==> config.mk <==
export PLATFORM = ihp-sg13g2
export DESIGN_NAME = mem_loader_flat
export DESIGN_NICKNAME = d
export VERILOG_FILES = /design/src/rtl/mem_loader_if.sv /design/src/rtl/mem_loader.sv /design/src/flat_wrapper.sv
export SDC_FILE = /design/constraint.sdc
export NUM_CORES = 1
export LEC_CHECK = 0
export BUFFER_PORTS_ARGS = -buffer_cell sg13g2_buf_4
export CORE_MARGIN = 17
export CORE_UTILIZATION = 55
export CTS_CLUSTER_SIZE = 4
export DETAILED_ROUTE_END_ITERATION = 8
export HOLD_SLACK_MARGIN = 0.12
export PLACE_DENSITY = 0.75
export RECOVER_POWER = 25
export SYNTH_ARGS = -nofsm -noshare
export SYNTH_HDL_FRONTEND = slang
export SYNTH_SLANG_ARGS = --single-unit
==> constraint.sdc <==
create_clock -name clk -period 3.1 [get_ports clk]
set_input_delay 0 -clock clk [delete_from_list [all_inputs] [get_ports clk]]
set_output_delay 0 -clock clk [all_outputs]
set_load 0.05 [all_outputs]
==> src/rtl/mem_loader_if.sv <==
// Memory write port driven by the serial loader into cpumemory (mw/addr/data_in).
interface mem_loader_if;
   logic        mw;
   logic [15:0] addr;
   logic [7:0]  data_out;

   modport master (output mw, addr, data_out);
   modport slave  (input  mw, addr, data_out);
endinterface

==> src/rtl/mem_loader.sv <==
// Serial program loader: 8N1 UART receiver plus a frame FSM that writes the image into cpumemory.
// state  | meaning
// IDLE   | waiting for 0xA5 sync, other bytes dropped
// ADDR_H | latch start address high byte
// ADDR_L | latch start address low byte
// LEN_H  | latch length high byte
// LEN_L  | latch length low byte, skip DATA when zero
// DATA   | one write per byte, address/checksum/count step after each pulse
// CSUM   | compare checksum, pulse done or raise err
module mem_loader #(
   parameter int CLK_HZ      = 50000000,
   parameter int BAUD        = 115200,
   parameter int TIMEOUT_CYC = 1000000
) (
   input  logic         clk,
   input  logic         rst_n,
   input  logic         rx,
   mem_loader_if.master mem,
   output logic         busy,
   output logic         done,
   output logic         err
);
   localparam int DIV = CLK_HZ / BAUD;
   localparam int BW  = $clog2(DIV);
   localparam int TW  = $clog2(TIMEOUT_CYC);
   localparam logic [BW-1:0] HALF_LD = BW'(DIV / 2 - 1);
   localparam logic [BW-1:0] BIT_LD  = BW'(DIV - 1);
   localparam logic [TW-1:0] TO_LD   = TW'(TIMEOUT_CYC - 1);

   typedef enum logic [1:0] {RX_IDLE, RX_START, RX_BITS, RX_STOP} rx_state_t;
   typedef enum logic [2:0] {ST_IDLE, ST_ADDR_H, ST_ADDR_L, ST_LEN_H, ST_LEN_L, ST_DATA, ST_CSUM} state_t;

   logic          rx_s1, rx_s2, rx_prev, rx_fall;
   rx_state_t     rx_state, rx_nxt;
   logic [BW-1:0] baud_cnt, cnt_val;
   logic          cnt_load, shift_en, byte_valid, frame_err;
   logic [2:0]    bit_idx;
   logic [7:0]    rx_byte;

   state_t        st, st_nxt;
   logic [TW-1:0] to_cnt;
   logic [7:0]    len_h, csum, data_q;
   logic [15:0]   len_cnt, addr_q;
   logic          mw_q, take, abort, done_set, err_set, accept_sync;

   assign rx_fall = rx_prev & ~rx_s2;

   always_ff @(posedge clk or negedge rst_n) begin
      if (!rst_n) begin
         rx_s1    <= 1'b1;
         rx_s2    <= 1'b1;
         rx_prev  <= 1'b1;
         rx_state <= RX_IDLE;
         baud_cnt <= '0;
         bit_idx  <= '0;
         rx_byte  <= '0;
      end else begin
         rx_s1    <= rx;
         rx_s2    <= rx_s1;
         rx_prev  <= rx_s2;
         rx_state <= rx_nxt;
         if (cnt_load)
            baud_cnt <= cnt_val;
         else if (baud_cnt != '0)
            baud_cnt <= baud_cnt - 1'b1;
         if (rx_state == RX_START)
            bit_idx <= '0;
         else if (shift_en)
            bit_idx <= bit_idx + 1'b1;
         if (shift_en)
            rx_byte <= {rx_s2, rx_byte[7:1]};
      end
   end

   always_comb begin
      rx_nxt     = rx_state;
      cnt_load   = 1'b0;
      cnt_val    = BIT_LD;
      shift_en   = 1'b0;
      byte_valid = 1'b0;
      frame_err  = 1'b0;
      case (rx_state)
         RX_IDLE: if (rx_fall) begin
            rx_nxt   = RX_START;
            cnt_load = 1'b1;
            cnt_val  = HALF_LD;
         end
         // mid-bit re-check rejects short low glitches
         RX_START: if (baud_cnt == '0) begin
            if (!rx_s2) begin
               rx_nxt   = RX_BITS;
               cnt_load = 1'b1;
            end else begin
               rx_nxt = RX_IDLE;
            end
         end
         RX_BITS: if (baud_cnt == '0) begin
            shift_en = 1'b1;
            cnt_load = 1'b1;
            if (bit_idx == 3'd7) rx_nxt = RX_STOP;
         end
         RX_STOP: if (baud_cnt == '0) begin
            rx_nxt     = RX_IDLE;
            byte_valid = rx_s2;
            frame_err  = ~rx_s2;
         end
         default: rx_nxt = RX_IDLE;
      endcase
   end

   always_comb begin
      st_nxt      = st;
      done_set    = 1'b0;
      err_set     = 1'b0;
      accept_sync = 1'b0;
      abort       = (st != ST_IDLE) && (frame_err || to_cnt == '0);
      take        = byte_valid && !abort;
      if (abort) begin
         st_nxt  = ST_IDLE;
         err_set = 1'b1;
      end else begin
         case (st)
            ST_IDLE: if (take && rx_byte == 8'hA5) begin
               st_nxt      = ST_ADDR_H;
               accept_sync = 1'b1;
            end
            ST_ADDR_H: if (take) st_nxt = ST_ADDR_L;
            ST_ADDR_L: if (take) st_nxt = ST_LEN_H;
            ST_LEN_H:  if (take) st_nxt = ST_LEN_L;
            ST_LEN_L:  if (take) st_nxt = ({len_h, rx_byte} == 16'h0000) ? ST_CSUM : ST_DATA;
            ST_DATA:   if (mw_q && len_cnt == 16'h0001) st_nxt = ST_CSUM;
            ST_CSUM: if (take) begin
               st_nxt   = ST_IDLE;
               done_set = (rx_byte == csum);
               err_set  = (rx_byte != csum);
            end
            default: st_nxt = ST_IDLE;
         endcase
      end
   end

   always_ff @(posedge clk or negedge rst_n) begin
      if (!rst_n) begin
         st      <= ST_IDLE;
         to_cnt  <= TO_LD;
         len_h   <= '0;
         len_cnt <= '0;
         csum    <= '0;
         addr_q  <= '0;
         data_q  <= '0;
         mw_q    <= 1'b0;
         done    <= 1'b0;
         err     <= 1'b0;
      end else begin
         st   <= st_nxt;
         done <= done_set;
         mw_q <= 1'b0;
         if (err_set)
            err <= 1'b1;
         else if (accept_sync)
            err <= 1'b0;
         if (byte_valid || st == ST_IDLE)
            to_cnt <= TO_LD;
         else if (to_cnt != '0)
            to_cnt <= to_cnt - 1'b1;
         if (accept_sync)
            csum <= '0;
         if (take) begin
            case (st)
               ST_ADDR_H: addr_q[15:8] <= rx_byte;
               ST_ADDR_L: addr_q[7:0]  <= rx_byte;
               ST_LEN_H:  len_h        <= rx_byte;
               ST_LEN_L:  len_cnt      <= {len_h, rx_byte};
               ST_DATA: begin
                  mw_q   <= 1'b1;
                  data_q <= rx_byte;
               end
               default: ;
            endcase
         end
         // bookkeeping runs the cycle after the strobe so the write sees the old address
         if (mw_q) begin
            addr_q  <= addr_q + 1'b1;
            csum    <= csum + data_q;
            len_cnt <= len_cnt - 1'b1;
         end
      end
   end

   assign busy         = (st != ST_IDLE);
   assign mem.mw       = mw_q;
   assign mem.addr     = addr_q;
   assign mem.data_out = data_q;
endmodule

==> src/flat_wrapper.sv <==
// flat-port wrapper written by rule: the top's interface ports become plain ports
module mem_loader_flat 
#(
   parameter int CLK_HZ      = 50000000,
   parameter int BAUD        = 115200,
   parameter int TIMEOUT_CYC = 1000000
)
  (clk, rst_n, rx, busy, done, err, mem_mw, mem_addr, mem_data_out);
  mem_loader_if mem_i ();
  input  logic clk;
  input  logic rst_n;
  input  logic rx;
  output logic busy;
  output logic done;
  output logic err;
  output wire logic [$bits(mem_i.mw)-1:0] mem_mw;
  output wire logic [$bits(mem_i.addr)-1:0] mem_addr;
  output wire logic [$bits(mem_i.data_out)-1:0] mem_data_out;
  assign mem_mw = mem_i.mw;
  assign mem_addr = mem_i.addr;
  assign mem_data_out = mem_i.data_out;
  mem_loader #(.CLK_HZ(CLK_HZ), .BAUD(BAUD), .TIMEOUT_CYC(TIMEOUT_CYC)) u_core (.clk(clk), .rst_n(rst_n), .rx(rx), .mem(mem_i), .busy(busy), .done(done), .err(err));
endmodule
* Word-level counts from Yosys, hierarchy flattened
Index checks and enable logic that the tools add are counted.
Operators by class: eq/ne operators 26, mux-type cells 57, reduce and logical (&&, ||, !) cells 31, add/subtract/negate cells 6, bitwise operators 2
Operator list (number):
- two-way mux 16 bit | 5
- two-way mux 20 bit | 2
- two-way mux 9 bit | 4
- two-way mux 8 bit | 4
- two-way mux 3 bit | 10
- two-way mux 1 bit | 22
- != test 3 x 1 -> 1 bit (second input constant) | 7
- case mux 3 bit (7 select lines) | 1
- logical NOT 20 bit | 1
- nonzero test 20 bit | 1
- subtractor 20 x 1 -> 20 bit (second input constant) | 1
- nonzero test 2 bit | 9
- adder 16 x 1 -> 16 bit (second input constant) | 1
- == test 16 x 1 -> 1 bit (second input constant) | 1
- logical NOT 16 bit | 1
- subtractor 16 x 1 -> 16 bit (second input constant) | 1
- two-way mux 2 bit | 7
- == test 3 bit (second input constant) | 4
- AND reduction 2 bit | 5
- logical NOT 9 bit | 1
- nonzero test 9 bit | 1
- subtractor 9 x 1 -> 9 bit (second input constant) | 1
- adder 8 bit | 1
- == test 8 bit | 1
- 21 further kinds | 30
Word-level totals: input bits 3, logic and storage cells 140, register bits after elaboration 107, output and inout bits 28

* Longest topological paths before layout
depth after elaboration 13, depth in mapped cells 10, mapped depth without buffers 6

* Worst setup path before layout
Ideal clock, no wire load.
kind reg2reg, from reg u_core.addr_q[1], in the netlist u_core.mem.addr[1], to reg u_core.addr_q[15], in the netlist u_core.mem.addr[15], library setup time 118 ps, path slack 1607 ps, path buffers 2, required time 2982 ps, period minus slack after synthesis 1493 ps, data arrival time 1374 ps, stages on the path, launching flop included 9, cells stage by stage dfrbpq_1 and4_1 buf_1 nand4_1 buf_1 nor2_1 and4_1 xor2_1 mux2_1
Between the ends: longest elaborated chain between the ends 2
RTL lines:
- start: declaration | RTL line mem_loader.sv:43 | logic [15:0] len_cnt, addr_q;
- start signal: assignment | RTL line mem_loader.sv:171 | ST_ADDR_L: addr_q[7:0] <= rx_byte;
- start signal: assignment | RTL line mem_loader.sv:183 | addr_q <= addr_q + 1'b1;
- adder 16 x 1 -> 16 bit | RTL line mem_loader.sv:183
- two-way mux 16 bit | RTL line mem_loader.sv:182 | if (mw_q) begin
No other way between the ends. A chain may end at the register's enable or synchronous reset.

* Final worst setup path
from reg u_core.baud_cnt[0], to reg u_core.addr_q[14], in the netlist u_core.mem.addr[14]
Between the ends: longest elaborated chain between the ends 9, elaborated cells on any way between the ends 11, classes of those cells mux (4); reduce/logical (7)
RTL lines:
- start: declaration | RTL line mem_loader.sv:35 | logic [BW-1:0] baud_cnt, cnt_val;
- start signal: assignment | RTL line mem_loader.sv:63 | baud_cnt <= cnt_val;
- start signal: assignment | RTL line mem_loader.sv:65 | baud_cnt <= baud_cnt - 1'b1;
- logical NOT 9 bit (*) | RTL line mem_loader.sv:102 | RX_STOP: if (baud_cnt == '0) begin
- two-way mux 1 bit | RTL line mem_loader.sv:102
- two-way mux 1 bit | RTL line mem_loader.sv:82 | case (rx_state)
- logical OR 1 bit | RTL line mem_loader.sv:116 | abort = (st != ST_IDLE) && (frame_err || to_cnt == '0);
- logical AND 1 bit | RTL line mem_loader.sv:116
- logical NOT 1 bit | RTL line mem_loader.sv:117 | take = byte_valid && !abort;
- logical AND 1 bit (*) | RTL line mem_loader.sv:117
- nonzero test 2 bit (no source line) (*)
- AND reduction 2 bit (no source line) (*)
- end signal: assignment | RTL line mem_loader.sv:170 | ST_ADDR_H: addr_q[15:8] <= rx_byte;
- end signal: assignment | RTL line mem_loader.sv:183
Mark *: on every way between the ends. The rest lies on a longest branch, timed or not.

==> flow_summary.json <==
{
  "firstDrtPassIters": 4,
  "drive_above_1_share_pct": 4.91,
  "first_global_vias": 4768,
  "syn_nets": 656,
  "yosys_warnings": 1,
  "violations": "fanout limit",
  "setup_viol": 0,
  "worst_pin_slew_ns": 0.484,
  "std_cell_rows": 36,
  "synth_comb_area_leader": "simple AND/OR/NAND/NOR gates",
  "rsz0062_at_grt": "no",
  "synth-simple-area-share_pct": 21.9,
  "post-dp-hpwl_mm": 14.1,
  "max-slew-margin-rel_pct": 80.7,
  "design.die.area_um2": 30800,
  "port_buffers": 30,
  "required_ns": 3.24,
  "multi_input_area_um2": 5040,
  "grt_pass1_wl_mm": 31.0,
  "rr_startpoint": "u_core.baud_cnt[0]",
  "hold_viol": 0,
  "grt.busiest_layer": "Metal2",
  "grt_use_total_pct": 8.55,
  "tap-cell-count": 0,
  "vias": 4814,
  "cts_tree": "done",
  "rr_worst_depth": 6,
  "via_per_inst": 6.95,
  "n_antenna_cell": 0,
  "ys.flop_type": "dfrbpq_1",
  "r2r_setup_slack_ns": 1.01,
  "cts-root-buf": "buf_8",
  "cts_setup_buffers": 0,
  "cp.arrival_ns": 2.23,
  "wl_per_cell_um": 27.5,
  "fin_crit_sh_pct": 67.3,
  "antenna_found_initial": 0,
  "pin_count": 31,
  "wirelength_mm": 19.0,
  "use_metal4_pct": 0.0877,
  "synth.largest_area_cell": "dfrbpq_1",
  "regArea_um2": 5240,
  "syn2layout_area_growth_pct": 7.80,
  "synth_compound_area_share_pct": 10.7,
  "setup_slack_ns": 1.01,
  "numCtsBuffers": 17,
  "synth_xor_area_share_pct": 6.45,
  "grt_overflow_total": 0,
  "nNetsFinal": 693,
  "setup-tns-final_ns": 0,
  "peakVddDrop_mv": 5.36,
  "clkSinkCount": 107,
  "clk_latency_ns": 0.30,
  "grt_use_metal3_pct": 12.5,
  "critical_path_peak_fanout": 8,
  "rr_endpoint": "u_core.mem.addr[14]",
  "pre_cts_ws_ns": 1.04,
  "max_freq_mhz": 479,
  "ys_seq_elements": 107,
  "critPathKind": "flip-flop to flip-flop",
  "cp-start-kind": "flip-flop",
  "p_leak_nw": 532,
  "syn_inst": 653,
  "drtIter0Drc": 251,
  "maxSlewViolCount": 0,
  "fin_crit_ns": 2.09,
  "cts_buffer_depth": 2,
  "initial_core_util_pct": 57.4,
  "synth_top_area_share_pct": 47.6,
  "htreeDepth": 4,
  "use_metal2_pct": 22.8,
  "antenna_left": 0,
  "netlist_area_um2": 11000,
  "die_h_um": 176,
  "hold_class": "flip-flop to flip-flop",
  "maxCapViolations": 0,
  "gp_congestion": 0.457,
  "n_fill_cell": 944,
  "status": "complete, but fails checks",
  "yosysUniqueCellTypes": 34,
  "drv_fanout": 1,
  "power_density_nw_per_um2": 280,
  "end_kind": "flip-flop",
  "synth_area_leaders": "dfrbpq_1 (48%), mux2_1 (6.8%), o21ai_1 (4.0%), xor2_1 (3.8%), nor2_1 (2.9%)",
  "syn_area_per_cell_um2": 16.9,
  "clk_pin_slew_ns": 0.03,
  "fin_skew_ns": 0.0108,
  "muxShareOfSynthArea_pct": 6.75,
  "placeableCoreArea_um2": 19200,
  "cts-resized-gates": 0,
  "die-width_um": 176,
  "drc": 0,
  "cp-startpoint": "u_core.baud_cnt[0]",
  "grt_max_degree": 17,
  "endpoint": "u_core.mem.addr[14]",
  "yosysSeqAreaShare_pct": 47.6,
  "cts_hold_buf": 2
}
cells in the final DEF, fill, tap and decap left out, drive strengths merged, types with 13 or more instances in the layout:
cell and n:
nand4 17, a221oi 21, nand3 17, nand2 40, o21ai 48, xnor2 20, nor4 23, dfrbpq 107
and2 13, nor2b 15, inv 39, buf 91, nor2 46, mux2 41, nor3 32, xor2 29
a21oi 24
synth_stat cells (4+ instances only):
library cell  number
or2_1              7
and2_1            13
and3_1             6
o21ai_1           48
a22oi_1            9
buf_1             40
or3_1              8
xnor2_1           20
nor3_1            28
a21oi_1           23
xor2_1            29
nor3_2             4
or4_1              4
nor2_1            44
and4_1            11
nor2b_1           15
buf_4              7
nand2b_1          11
inv_1             34
buf_2             10
a221oi_1          21
nand4_1           17
dfrbpq_1         107
nand2_1           40
mux2_1            41
a21o_1             9
nor4_1            20
nand3_1           17
where the power goes:
| group | switching, mW | internal [mW] |
|---|---|---|
| Sequential | 0.0429 | 1.96 |
| Clock | 0.388 | 0.777 |
| Combinational | 0.0943 | 0.0663 |
logic make-up after synthesis:
family,count (synthesis)
compound gates,111
xor+xnor,49
buf+inv,93
flops,107
mux,41
simple gates,252
area by class of cell:
class | count | share of cell area (%)
inverters | 34 | 1.56
repair buffers | 77 | 5.35
clock buffers | 17 | 6.31
multi-input cells | 453 | 42.4
flip-flops and latches | 107 | 44.1
clock inverters | 5 | 0.229
metal layers:
metal	routed length [um]	part of all wire, %
Metal2	10500	55
Metal3	7990	42
Metal4	560	2.9
Metal5	0	0
sequential cells by signal, indices dropped and copies added, names as in the netlist, 2 cells and up:
name,cells
u_core.rx_byte,8
u_core.csum,8
u_core.bit_idx,3
u_core.len_h,8
u_core.rx_state,2
u_core.mem.data_out,8
u_core.baud_cnt,9
u_core.to_cnt,20
u_core.mem.addr,16
u_core.st,3
u_core.len_cnt,16
stage by stage:
step	total power, mW	cells	cell area (um2)	hold WS, ns	utilization, %
global placement	2.16	669	11200	0.125	58.5
detailed placement	2.17	669	11200	0.129	58.5
CTS	3.33	693	12000	0.188	62.7
floorplan	2.12	653	11000	0.0508	-
finish	3.33	693	11900	0.192	61.9
global route	3.41	693	11900	0.203	61.9
worst min path at each step:
stage / startpoint / to / slack (ns) / cells past startpoint
detailed placement: rx / u_core.rx_s1 / 0.13 / 2
finish: u_core.rx_s1 / u_core.rx_s2 / 0.19 / 0
CTS: rx / u_core.rx_s1 / 0.19 / 3
floorplan: rx / u_core.rx_s1 / 0.05 / 1
global placement: rx / u_core.rx_s1 / 0.12 / 2
global route: u_core.rx_s1 / u_core.rx_s2 / 0.20 / 0
critical path, stage by stage (launching register included):
cell and delay, ns:
dfrbpq_1 0.22, nor4_2 0.22, nand4_1 0.38, nor2_2 0.24, nand4_1 0.47, mux2_1 0.25, a221oi_1 0.17
Power figures use the tool's default switching activity.
